--- config.mk ---
export PLATFORM = ihp-sg13g2
export DESIGN_NAME = rgb2gray_stream
export DESIGN_NICKNAME = d
export VERILOG_FILES = /design/src/rtl/rgb2gray_stream.sv
export SDC_FILE = /design/constraint.sdc
export NUM_CORES = 1
export LEC_CHECK = 0
export BUFFER_PORTS_ARGS = -buffer_cell sg13g2_buf_2
export CORE_ASPECT_RATIO = 0.7
export CORE_MARGIN = 35
export CORE_UTILIZATION = 48
export CTS_BUF_LIST = sg13g2_buf_8 sg13g2_buf_16
export CTS_CLUSTER_SIZE = 4
export DETAILED_ROUTE_END_ITERATION = 8
export GPL_TIMING_DRIVEN = 0
export PLACE_DENSITY = 0.68
export SETUP_SLACK_MARGIN = 0.05
export SYNTH_ARGS = -nofsm -noshare
export SYNTH_HDL_FRONTEND = slang
export SYNTH_SLANG_ARGS = --single-unit
--- constraint.sdc ---
create_clock -name clk -period 2.5 [get_ports clk]
set_input_delay 0.125 -clock clk [delete_from_list [all_inputs] [get_ports clk]]
set_output_delay 0.125 -clock clk [all_outputs]
set_load 0.02 [all_outputs]
--- src/rtl/rgb2gray_stream.sv ---
// rtl/rgb2gray_stream.sv - pipelined RGB-to-gray stream converter with raster markers
module rgb2gray_stream #(
  parameter int H       = 200,
  parameter int W       = 160,
  parameter int DW      = 8,
  parameter int R_COEFF = 30,
  parameter int G_COEFF = 59,
  parameter int B_COEFF = 11,
  parameter int SHIFT   = 7,
  parameter int ROUND   = 0
) (
  input  logic          clk,
  input  logic          rstn,
  input  logic          sync_clr,
  input  logic          s_valid,
  output logic          s_ready,
  input  logic [DW-1:0] s_red,
  input  logic [DW-1:0] s_green,
  input  logic [DW-1:0] s_blue,
  output logic          m_valid,
  input  logic          m_ready,
  output logic [DW-1:0] m_gray,
  output logic          m_sof,
  output logic          m_eol,
  output logic          m_eof
);

  // Product width holds any 8-bit coefficient times a full-scale channel;
  // sum width adds two bits of headroom for three products plus rounding.
  localparam int PW = DW + 8;
  localparam int SW = DW + 10;
  localparam int CW = (W > 1) ? $clog2(W) : 1;
  localparam int RW = (H > 1) ? $clog2(H) : 1;

  localparam logic [PW-1:0] RC = PW'(R_COEFF);
  localparam logic [PW-1:0] GC = PW'(G_COEFF);
  localparam logic [PW-1:0] BC = PW'(B_COEFF);

  localparam logic [SW-1:0] RND  = (ROUND != 0) ? (SW'(1) << (SHIFT - 1)) : SW'(0);
  localparam logic [SW-1:0] MAXV = {{(SW-DW){1'b0}}, {DW{1'b1}}};

  localparam logic [CW-1:0] COL_LAST = CW'(W - 1);
  localparam logic [RW-1:0] ROW_LAST = RW'(H - 1);

  logic          ce;
  logic          accept;

  logic [CW-1:0] col;
  logic [RW-1:0] row;
  logic          col_last;
  logic          row_last;

  logic          v1;
  logic [PW-1:0] p_red;
  logic [PW-1:0] p_green;
  logic [PW-1:0] p_blue;
  logic          sof1;
  logic          eol1;
  logic          eof1;

  logic [SW-1:0] sum;
  logic [SW-1:0] y;
  logic [DW-1:0] gray_next;

  // The whole pipeline advances together whenever the output slot is free or draining;
  // a stalled output freezes every stage so nothing is squeezed or lost.
  assign ce      = !m_valid || m_ready;
  assign s_ready = ce && !sync_clr;
  assign accept  = s_valid && s_ready;

  assign col_last = (col == COL_LAST);
  assign row_last = (row == ROW_LAST);

  // Raster position of the next accepted pixel; moves only on real input transfers.
  always_ff @(posedge clk or negedge rstn) begin
    if (!rstn) begin
      col <= '0;
      row <= '0;
    end else if (sync_clr) begin
      col <= '0;
      row <= '0;
    end else if (accept) begin
      if (col_last) begin
        col <= '0;
        if (row_last) begin
          row <= '0;
        end else begin
          row <= row + RW'(1);
        end
      end else begin
        col <= col + CW'(1);
      end
    end
  end

  // Stage 1: weighted channel products and the pixel's position markers.
  always_ff @(posedge clk or negedge rstn) begin
    if (!rstn) begin
      v1      <= 1'b0;
      p_red   <= '0;
      p_green <= '0;
      p_blue  <= '0;
      sof1    <= 1'b0;
      eol1    <= 1'b0;
      eof1    <= 1'b0;
    end else if (sync_clr) begin
      v1 <= 1'b0;
    end else if (ce) begin
      v1      <= accept;
      p_red   <= PW'(s_red)   * RC;
      p_green <= PW'(s_green) * GC;
      p_blue  <= PW'(s_blue)  * BC;
      sof1    <= (col == '0) && (row == '0);
      eol1    <= col_last;
      eof1    <= col_last && row_last;
    end
  end

  // Sum, optional half-up rounding, scale down, clamp to the output range.
  always_comb begin
    sum       = SW'(p_red) + SW'(p_green) + SW'(p_blue) + RND;
    y         = sum >> SHIFT;
    gray_next = (y > MAXV) ? {DW{1'b1}} : y[DW-1:0];
  end

  // Stage 2: output register; holds its contents while downstream stalls.
  always_ff @(posedge clk or negedge rstn) begin
    if (!rstn) begin
      m_valid <= 1'b0;
      m_gray  <= '0;
      m_sof   <= 1'b0;
      m_eol   <= 1'b0;
      m_eof   <= 1'b0;
    end else if (sync_clr) begin
      m_valid <= 1'b0;
    end else if (ce) begin
      m_valid <= v1;
      m_gray  <= gray_next;
      m_sof   <= sof1;
      m_eol   <= eol1;
      m_eof   <= eof1;
    end
  end

endmodule

==> run_results.csv, run 1 <==
group,metric,value,unit
route,dr.pass1.iters,4,
sta,slew_viol_final,0,
logic_synthesis,synth_commonest_cells,"nand2_1 (116), o21ai_1 (105), nor2_1 (90), xnor2_1 (78), a21oi_1 (73)",
sta,fmax,436.9,MHz
worst_hold_path,hold_path_class,"input pin to flip-flop",
logic_synthesis,synth_ff_type,"dfrbpq_1",
route,drt-total-wl,24750,microns
sta,hold_viol,0,
logic_synthesis,synth_area,11600,sq um
cells_and_area,nets,1031,
logic_synthesis,synth_comb_area_leader,"simple AND/OR/NAND/NOR gates",
logic_synthesis,synth_compound_area_share,19.46,%
logic_synthesis,ys_warn_count,1,
placement,dp_cells,982,
grt,grt_overflow,0,
sta,holdWs,72.37,ps
setup_path,critPathCaptureType,"flip-flop",
job,cap_violations,0,
route,post_drt_via_cell_ratio,6.217,
placement,port_buffers,21,
die,die_w,255.8,microns
clock_tree,numCtsBuffers,17,
logic_synthesis,synth_fp_nets,934,
worst_hold_path,hold_depth,2,
route,drtIter0Drc,326,
cells_and_area,drive_gt1_share,6.931,%
logic_synthesis,ys_seq_area_share,29.58,%
route,vias,6279,
run_status,status,"complete, but fails checks",
logic_synthesis,synth_top_area_cell,"dfrbpq_1",
clock_tree,cts_tree,"done",
sta,worstMarginPinSlew,324.5,ps
die,die-area,51160,sq um
die,core_area,23110,sq um
route,routedWlPerCell,24.50,microns
power_and_ir_drop,power.density,380.6,nW/um^2
run_status,violations,"fanout limit",
sta,postLayoutSetupSlackWorst,210.9,ps
logic_synthesis,netlist_instances,905,
die,rows,33,
cells_and_area,stdcell_count,1010,
cells_and_area,antenna_cells,0,
placement,dpl.hpwl,19980,microns
grt,grt_max_degree,17,
setup_path,reg2reg_from,"p_green[6]",
setup_path,regToRegSetupSlack,210,ps
cells_and_area,area_growth,12.22,%
logic_synthesis,yosysMostFrequentCell,"nand2_1",
logic_synthesis,yosys.cell_types.count,38,
sta,min_period,2289,ps
logic_synthesis,synth-seq-cells,70,
die,die_y,200.0,microns
clock_tree,clock_sinks,70,
grt,grt_pass1_wl,39100,microns
logic_synthesis,syn_area_per_cell,12.81,sq um
sta,fin_worst_skew,8.010,ps
route,drtAntennaViolNets,0,
clock_tree,htreeDepth,4,
sta,fanout_violations,1,
die,floorplan.initialDensity,50.17,%
placement,place_ws,209.5,ps
setup_path,crit_required,2680,ps
placement,gp_congestion,0.4861,
setup_path,crit_chain,"buf_16, xnor2_1, xnor2_1, a22oi_1, a221oi_1, buf_4, and4_1, a221oi_1, nor4_2, a221oi_1, a221oi_1, xnor2_1, o21ai_1",
grt,antenna_found_initial,0,
sta,finalCritPeriodShare,91.56,%
clock_tree,ctsResizeCount,0,
grt,track_usage,6.401,%
setup_path,cpPeakStageDelay,260,ps
sta,setup_viol,0,
setup_path,rr_endpoint,"m_gray[6]",
setup_path,r2r_cells,13,
setup_path,cpMostUsedCell,"a221oi_1",
clock_tree,postCtsSetupRepairBufs,0,
clock_tree,cts_root_buf,"buf_8",
sta,rsz0062_at_grt,"no",
setup_path,crit_slowest_cell,"nor4_2",
worst_hold_path,hold_end,"p_red[1]",
setup_path,cp_max_fo,7,
die,io_pins,42,
setup_path,crit_path_start_kind,"flip-flop",
logic_synthesis,synth-simple-area-share,27.87,%
route,drcViolationCount,0,
clock_tree,path_clk_slew,30,ps
setup_path,worst-path-buf-inv,2,
clock_tree,clk_latency,300,ps
power_and_ir_drop,ir_drop,4016,uV
sta,slew-limit-headroom,87.06,%
worst_hold_path,worstHoldStart,"s_red[0]",
die,tap_cells,0,
setup_path,crit_arrival,2470,ps
cells_and_area,fillCellCount,1330,
power_and_ir_drop,p_leak,698.6,nW
clock_tree,cts_buffer_depth,2,
setup_path,crit_family,"compound AO/OA/AOI/OAI gates",
setup_path,path_class,"flip-flop to flip-flop",
logic_synthesis,ys_top_cells_by_area,"dfrbpq_1 (30%), xnor2_1 (9.8%), o21ai_1 (8.2%)",
logic_synthesis,synth_mux_area_share,2.347,%
logic_synthesis,synth_top_cell_area_share,29.58,%
sta,fin_tns_setup,0,ps
logic_synthesis,synth-xor-area-share,12.89,%
grt,grt_pass1_vias,6356,
-- layout by cell type (no fill, tap or decap), types with 7 or more instances in the layout --
| cell | instances |
|---|---|
| buf_2 | 35 |
| xnor2_1 | 78 |
| and2_1 | 19 |
| mux2_1 | 15 |
| nand2b_1 | 29 |
| nand2_1 | 116 |
| nand3_1 | 31 |
| and3_1 | 7 |
| nor3_1 | 21 |
| a221oi_1 | 12 |
| a22oi_1 | 24 |
| nor2_1 | 90 |
| xor2_1 | 25 |
| buf_1 | 107 |
| nand4_1 | 13 |
| inv_1 | 41 |
| buf_16 | 18 |
| or2_1 | 11 |
| o21ai_1 | 105 |
| a21oi_1 | 73 |
| nor2b_1 | 20 |
| a21o_1 | 14 |
| dfrbpq_1 | 70 |
-- through the flow --
| step | instance area [sq um] | utilization (%) | total power [mW] |
|---|---|---|---|
| after floorplan | 11600 | - | 3.194 |
| after global placement | 11790 | 51.00 | 3.532 |
| after detailed placement | 12190 | 52.76 | 3.581 |
| after CTS | 13010 | 56.30 | 4.970 |
| after global routing | 13010 | 56.30 | 5.219 |
| final | 13010 | 56.30 | 4.952 |
-- flip-flops by register name, summed over array words and instances, names as in the netlist --
name     cells
sof1         1
row          8
p_red       12
v1           1
p_blue      12
m_sof        1
m_eof        1
p_green     14
eol1         1
eof1         1
m_gray       8
col          8
m_eol        1
m_valid      1
-- layout make-up --
cell class,count,area [sq um],area share (%)
Timing Repair Buffer,78,613.3,4.713
Sequential cell,70,3429,26.35
Clock buffer,17,749.3,5.758
Inverter,32,176.0,1.352
Multi-Input combinational cell,729,7256,55.76
Clock inverter,10,54.43,0.4183
Buffer,74,734.8,5.647
-- worst max-delay path by stage --
stage / from / endpoint / cells after the start
2_1_floorplan: p_green[6] / m_gray[6] / 13
3_3_place_gp: p_green[6] / m_gray[6] / 13
3_5_place_dp: s_green[1] / p_green[11] / 16
4_1_cts: p_green[6] / m_gray[6] / 13
5_1_grt: p_blue[6] / m_gray[6] / 13
6_report: p_green[6] / m_gray[6] / 13
-- power by group --
group	total (mW)	switching, mW	internal (mW)
Combinational	1.71	0.955	0.750
Clock	1.37	0.401	0.968
Sequential	1.88	0.0896	1.79
-- kinds of logic after synthesis --
| kind of cell | count (synthesis) |
|---|---|
| AOI/OAI and AO/OA | 230 |
| DFF | 70 |
| muxes | 15 |
| xor gates and xnor gates | 103 |
| buffers and inverters | 106 |
| and+or+nand+nor | 381 |
-- per-layer routing --
| metal | wire length [microns] | global-route usage (%) |
|---|---|---|
| Metal3 | 12760 | 12.12 |
| Metal4 | 514 | 0.07600 |
| Metal2 | 11470 | 13.51 |
| Metal5 | 7 | 0 |
-- timing repair --
item | CTS | global route
hold buffers | 1 | 0
setup endpoints to repair | 0 | 1
hold endpoints to repair | 1 | 0
Note: power is estimated with default switching activity, not from simulation.
==> run 2, diff against run 1 <==
ABC_AREA = 1   (was unset)
==> run 2 against run 1 <==
Sequential share of layout area increased by 2.5 points. Non-clock buffer count decreased by 76. Via count decreased by 17%. Hold slack got worse by 14 ps. Sequential power increased by 5%. Critical endpoint is now col[5]. Critical path type is now input pin to flip-flop. The run still ends with fanout limit unresolved.
==> run_results.csv, run 2 <==
group,metric,value,unit
setup_path,r2r_cells,21,
clock_tree,cts_tree,"done",
clock_tree,path_clk_slew,30,ps
grt,grt_pass1_wl,31460,microns
logic_synthesis,ys_seq_area_share,32.12,%
clock_tree,numCtsBuffers,17,
clock_tree,ctsResizeCount,0,
route,dr.pass1.iters,4,
logic_synthesis,synth_commonest_cells,"nand2_1 (144), inv_1 (112), nor2_1 (104), a21oi_1 (74)",
setup_path,crit_arrival,2020,ps
sta,finalCritPeriodShare,74.64,%
cells_and_area,seq_area,3429,sq um
setup_path,rr_endpoint,"m_gray[7]",
worst_hold_path,hold_path_class,"input pin to flip-flop",
sta,fmax,535.9,MHz
cells_and_area,layout_commonest_cell,"nand2_1",
sta,fin_worst_skew,3.373,ps
logic_synthesis,synth_area,10680,sq um
die,tap_cells,0,
grt,grt_pass1_vias,5429,
sta,worstMarginPinSlew,301.2,ps
power_and_ir_drop,clkPwrFrac,26.3,%
clock_tree,clk_latency,290,ps
grt,grt_max_degree,17,
setup_path,cp_max_fo,8,
power_and_ir_drop,p_total,5.185,mW
worst_hold_path,worstHoldStart,"s_red[0]",
sta,fanout_violations,1,
cells_and_area,largest_reg_flops,14,
route,vias,5236,
route,post_drt_via_cell_ratio,5.541,
cells_and_area,area_growth,11.28,%
die,die-area,48360,sq um
route,drt-total-wl,19560,microns
power_and_ir_drop,p_leak,664.8,nW
route,routedWlPerCell,20.70,microns
grt,antenna_found_initial,0,
setup_path,crit_required,2650,ps
cells_and_area,drive_gt1_share,11.11,%
grt,metal3_usage,10.54,%
cells_and_area,regMostFlops,"p_green",
cells_and_area,nets,966,
cells_and_area,fillCellCount,1272,
sta,setup_viol,0,
grt,metal2_usage,10.99,%
die,core_area,21540,sq um
cells_and_area,antenna_cells,0,
clock_tree,clock_sinks,70,
sta,min_period,1866,ps
cells_and_area,layout_common_cells,"nand2_1 (144), inv_1 (122), nor2_1 (104)",
power_and_ir_drop,swShare,30.14,%
power_and_ir_drop,ir_drop,17190,uV
sta,rsz0062_at_grt,"no",
die,floorplan.initialDensity,49.57,%
route,drtAntennaViolNets,0,
clock_tree,cts_root_buf,"buf_8",
logic_synthesis,synth_top_cell_area_share,32.12,%
power_and_ir_drop,p_int,3.622,mW
worst_hold_path,hold_end,"p_red[1]",
worst_hold_path,hold_depth,2,
setup_path,crit_path_start_kind,"input pin",
setup_path,path_class,"input pin to flip-flop",
clock_tree,cts_buffer_depth,2,
logic_synthesis,synth_fp_nets,899,
power_and_ir_drop,p_seq_share,38.2,%
logic_synthesis,ys_top_cells_by_area,"dfrbpq_1 (32%), nand2_1 (9.8%), xnor2_1 (9.5%)",
logic_synthesis,synth_top_area_cell,"dfrbpq_1",
sta,slew-limit-headroom,87.99,%
placement,gp_congestion,0.4849,
placement,dp_cells,917,
placement,port_buffers,24,
setup_path,regToRegSetupSlack,670,ps
logic_synthesis,yosys.cell_types.count,30,
clock_tree,htreeDepth,4,
power_and_ir_drop,combPwrFrac,35.5,%
job,cap_violations,0,
sta,slew_viol_final,0,
run_status,status,"complete, but fails checks",
grt,track_usage,5.390,%
logic_synthesis,synth-seq-cells,70,
logic_synthesis,syn_area_per_cell,12.27,sq um
die,die_w,248.3,microns
logic_synthesis,synth_ff_type,"dfrbpq_1",
setup_path,critPathCaptureType,"flip-flop",
logic_synthesis,yosysMostFrequentCell,"nand2_1",
route,drcViolationCount,0,
route,drtIter0Drc,199,
logic_synthesis,netlist_instances,870,
grt,grt_busiest_layer,"Metal2",
cells_and_area,fin_util,55.16,%
grt,grt_overflow,0,
cells_and_area,top_regs,"p_green: 14 flops, p_blue: 12 flops, p_red: 12 flops",
grt,use_metal4,0.01738,%
logic_synthesis,ys_warn_count,1,
cells_and_area,multi_input_area,6193,sq um
sta,hold_viol,0,
sta,fin_tns_setup,0,ps
power_and_ir_drop,power.switching,1.563,mW
die,io_pins,42,
setup_path,reg2reg_from,"p_red[1]",
placement,dpl.hpwl,16130,microns
power_and_ir_drop,power.density,436.4,nW/um^2
cells_and_area,stdcell_count,945,
die,die_y,194.8,microns
run_status,violations,"fanout limit",
die,rows,32,
run 2: worst max-delay path: stages:
cell and delay, ps:
dlygate4sd3_1 360, buf_1 100, buf_1 170, nor2_1 150
buf_8 120, inv_1 160, nor2_1 300, inv_1 210
nand2_1 140, nand2_1 70, a221oi_1 140
run 2: area by class of cell:
| type | instances | area share, % |
|---|---|---|
| inverters | 118 | 5.497 |
| plain buffers | 28 | 3.390 |
| multi-input cells | 654 | 52.11 |
| clock inverters | 10 | 0.4581 |
| clock buffers | 17 | 6.306 |
| flip-flops and latches | 70 | 28.86 |
| repair buffers | 48 | 3.375 |
run 2: kinds of logic (layout without fill, tap and decap cells):
group	Yosys count	in the layout	share of synthesized area [%]
flops	70	70	32.12
xor+xnor	95	95	12.91
mux	3	3	0.5098
compound gates	130	130	11.57
buf+inv	146	221	9.890
simple gates	426	426	33.00
run 2: through the flow:
stage	setup slack (ps)	hold WS [ps]	area [sq um]
2_1_floorplan	891.8	222.0	10680
6_report	634.0	58.86	11880
3_3_place_gp	644.1	279.3	10900
5_1_grt	436.1	36.46	11880
4_1_cts	626.3	39.10	11880
3_5_place_dp	618.8	283.3	11060
run 2: worst max path at each step:
| stage | start | endpoint | slack, ps | cells past startpoint |
|---|---|---|---|---|
| after floorplan | s_green[3] | p_green[12] | 890 | 19 |
| after global placement | s_red[2] | p_red[11] | 640 | 19 |
| after detailed placement | s_green[4] | p_green[12] | 620 | 19 |
| after CTS | sync_clr | col[5] | 630 | 11 |
| after global routing | sync_clr | col[5] | 440 | 11 |
| final | sync_clr | col[5] | 630 | 11 |
run 2: power groups by stage:
stage / logic (mW) / clock network (mW) / registers (mW)
3_5_place_dp: 1.83 / 0 / 1.99
6_report: 1.84 / 1.36 / 1.98
4_1_cts: 1.84 / 1.38 / 1.98
2_1_floorplan: 1.43 / 0 / 2.00
5_1_grt: 2.07 / 1.43 / 2.00
3_3_place_gp: 1.78 / 0 / 1.99
run 2: per-layer routing:
layer	routed length, microns	up-vias	part of all wire, %
Metal5	13	-	0.066
Metal2	9301	2259	48
Metal4	182	2	0.93
Metal1	-	2935	-
Metal3	10060	40	51
run 2: what timing repair did:
item | CTS | global route
setup buffers | 0 | 0
endpoints found under the hold margin | 1 | 0
endpoints found under the setup margin | 0 | 0
hold buffers | 1 | 0
==> run 3, diff against run 2 <==
PLACE_DENSITY = 0.71   (was 0.68)
clock period = 1.6 ns   (was 2.5 ns; I/O delays follow)
==> run 3 against run 2 <==
The run ends with fanout limit, setup timing unresolved. Core utilization increased by 3.5 points. Final cell count up 5.9%. Hold slack got worse by 43 ps. Via count up 7.6%. Count of clock-buffer cells in the layout unchanged. Sequential share of layout area down 1.7 points. Critical path depth up 7. Clock power increased by 56%. Setup slack got worse by 700 ps. Register-to-register slack worse by 730 ps. Die area unchanged. Final area increased by 6.3%. Critical path type is now flip-flop to flip-flop.
==> run_results.csv, run 3 (synthesis results as in run 2) <==
group,metric,value,unit
clock_tree,cts_buffer_depth,2,
sta,slew-limit-headroom,89.20,%
power_and_ir_drop,power.switching,2.617,mW
setup_path,cp_max_fo,2,
placement,place_ws,-252.1,ps
clock_tree,cts_root_buf,"buf_8",
die,die-area,48360,sq um
power_and_ir_drop,p_total,8.568,mW
sta,fmax,601.3,MHz
setup_path,reg2reg_from,"p_red[1]",
placement,dpl.hpwl,16350,microns
setup_path,worst-path-stages,18,
sta,fin_worst_skew,7.096,ps
grt,grt_overflow,0,
run_status,violations,"fanout limit, setup timing",
cells_and_area,layout_common_cells,"inv_1 (117), nand2_1 (116), nor2_1 (95)",
clock_tree,clock_sinks,70,
sta,hold_viol,0,
power_and_ir_drop,combPwrFrac,39.1,%
route,vias,5634,
setup_path,crit_required,1770,ps
sta,setup_viol,6,
die,die_y,194.8,microns
setup_path,critPathCaptureType,"flip-flop",
placement,gp_congestion,0.4897,
die,rows,32,
power_and_ir_drop,clkPwrFrac,24.7,%
cells_and_area,top_regs,"p_green: 14 flops, p_blue: 12 flops, p_red: 12 flops",
setup_path,r2r_cells,18,
grt,track_usage,5.599,%
setup_path,crit_path_start_kind,"flip-flop",
grt,grt_pass1_wl,32970,microns
setup_path,crit_start,"p_red[1]",
clock_tree,clk_latency,300,ps
setup_path,endpoint,"m_gray[3]",
clock_tree,cts_tree,"done",
cells_and_area,area_growth,18.28,%
sta,postLayoutSetupSlackWorst,-63.01,ps
cells_and_area,regMostFlops,"p_green",
setup_path,cpMostUsedCell,"nand2_2",
sta,finalCritPeriodShare,103.9,%
power_and_ir_drop,ir_drop,9554,uV
sta,fanout_violations,1,
setup_path,crit_family,"simple AND/OR/NAND/NOR gates",
clock_tree,path_clk_slew,30,ps
route,drt-total-wl,20970,microns
cells_and_area,nets,1022,
setup_path,crit_slowest_cell,"dfrbpq_2",
route,routedWlPerCell,20.95,microns
power_and_ir_drop,p_seq_share,36.2,%
clock_tree,numCtsBuffers,17,
die,tap_cells,0,
die,io_pins,42,
job,cap_violations,0,
route,drcViolationCount,0,
setup_path,cpPeakStageDelay,180,ps
setup_path,crit_chain,"xnor2_1, buf_1, nand2_2, nand3_1, o21ai_1, nand3_1, nand2_1, nand2_2, nand2_2, nand3_1, nand3_1, buf_1, and2_1, nand2_2, nand2_2, buf_1, xor2_1, a21oi_1",
grt,grt_pass1_vias,5680,
run_status,status,"complete, but fails checks",
sta,rsz0062_at_grt,"yes",
grt,grt_max_degree,17,
setup_path,rr_endpoint,"m_gray[3]",
grt,antenna_found_initial,0,
cells_and_area,antenna_cells,0,
sta,slew_viol_final,0,
power_and_ir_drop,swShare,30.55,%
setup_path,regToRegSetupSlack,-60,ps
route,post_drt_via_cell_ratio,5.628,
setup_path,crit_arrival,1840,ps
placement,port_buffers,24,
worst_hold_path,hold_path_class,"input pin to flip-flop",
clock_tree,htreeDepth,4,
sta,worstMarginPinSlew,270.8,ps
cells_and_area,drive_gt1_share,15.98,%
power_and_ir_drop,power.density,678.4,nW/um^2
cells_and_area,layout_commonest_cell,"inv_1",
route,dr.pass1.iters,4,
power_and_ir_drop,p_int,5.950,mW
route,drtAntennaViolNets,0,
setup_path,path_class,"flip-flop to flip-flop",
die,die_w,248.3,microns
route,drtIter0Drc,255,
sta,min_period,1663,ps
die,floorplan.initialDensity,49.57,%
setup_path,worst-path-buf-inv,3,
power_and_ir_drop,p_leak,629.7,nW
cells_and_area,largest_reg_flops,14,
die,core_area,21540,sq um
-- run 3: metrics by stage --
stage | hold WS (ps) | cell area (sq um) | utilization, % | std cells | TNS (ps)
6_report | 16.28 | 12630 | 58.63 | 1001 | -294.1
5_1_grt | 16.07 | 12630 | 58.63 | 1001 | -1695
4_1_cts | 2.398 | 12140 | 56.37 | 965 | -219.1
3_5_place_dp | 263.2 | 11090 | 51.47 | 917 | -3014
3_3_place_gp | 281.1 | 10920 | 50.70 | 894 | -1885
2_1_floorplan | 177.0 | 10700 | - | 870 | 0
-- run 3: layout make-up --
type / count / area, sq um
clock buffers: 17 / 749.3
flip-flops and latches: 70 / 3435
inverters: 118 / 665.9
repair buffers: 104 / 909.0
fillers: 1242 / 8911
plain buffers: 28 / 468.1
multi-input cells: 654 / 6349
clock inverters: 10 / 54.43
-- run 3: worst register-to-register path, stage by stage (launching register included) --
cell	delay [ps]
dfrbpq_2	180
xnor2_1	110
buf_1	90
nand2_2	30
nand3_1	70
o21ai_1	100
nand3_1	100
nand2_1	70
nand2_2	50
nand2_2	40
nand3_1	90
nand3_1	80
buf_1	80
and2_1	100
nand2_2	50
nand2_2	40
buf_1	80
xor2_1	110
a21oi_1	70
-- run 3: timing repair --
item,CTS,global route
hold endpoints to repair,4,0
setup buffers,17,43
pin swaps,7,39
hold buffers,4,0
gates resized for setup,17,43
endpoints found under the setup margin,20,34
-- run 3: worst min path at each step --
| stage | from | endpoint | slack [ps] | depth (start not counted) |
|---|---|---|---|---|
| after floorplan | rstn | col[0] | 180 | 0 |
| after global placement | m_gray[6] | m_gray[6] | 280 | 2 |
| after detailed placement | sync_clr | m_valid | 260 | 2 |
| after CTS | s_blue[1] | p_blue[1] | 2 | 4 |
| after global routing | s_blue[0] | p_blue[0] | 20 | 2 |
| final | s_blue[1] | p_blue[1] | 20 | 4 |
-- run 3: routing by layer --
metal	wire length (microns)	up-vias	GRT usage (%)
Metal1	-	3047	-
Metal2	9952	2514	11.70
Metal3	10570	73	10.73
Metal5	0	-	0
Metal4	448	0	0
-- run 3: power by group through the flow --
stage | sequential [mW] | clock [mW] | combinational [mW]
finish | 3.10 | 2.12 | 3.35
global route | 3.14 | 2.21 | 3.76
CTS | 3.10 | 2.14 | 3.18
detailed placement | 3.11 | 0 | 2.87
global placement | 3.11 | 0 | 2.77
floorplan | 3.12 | 0 | 2.24
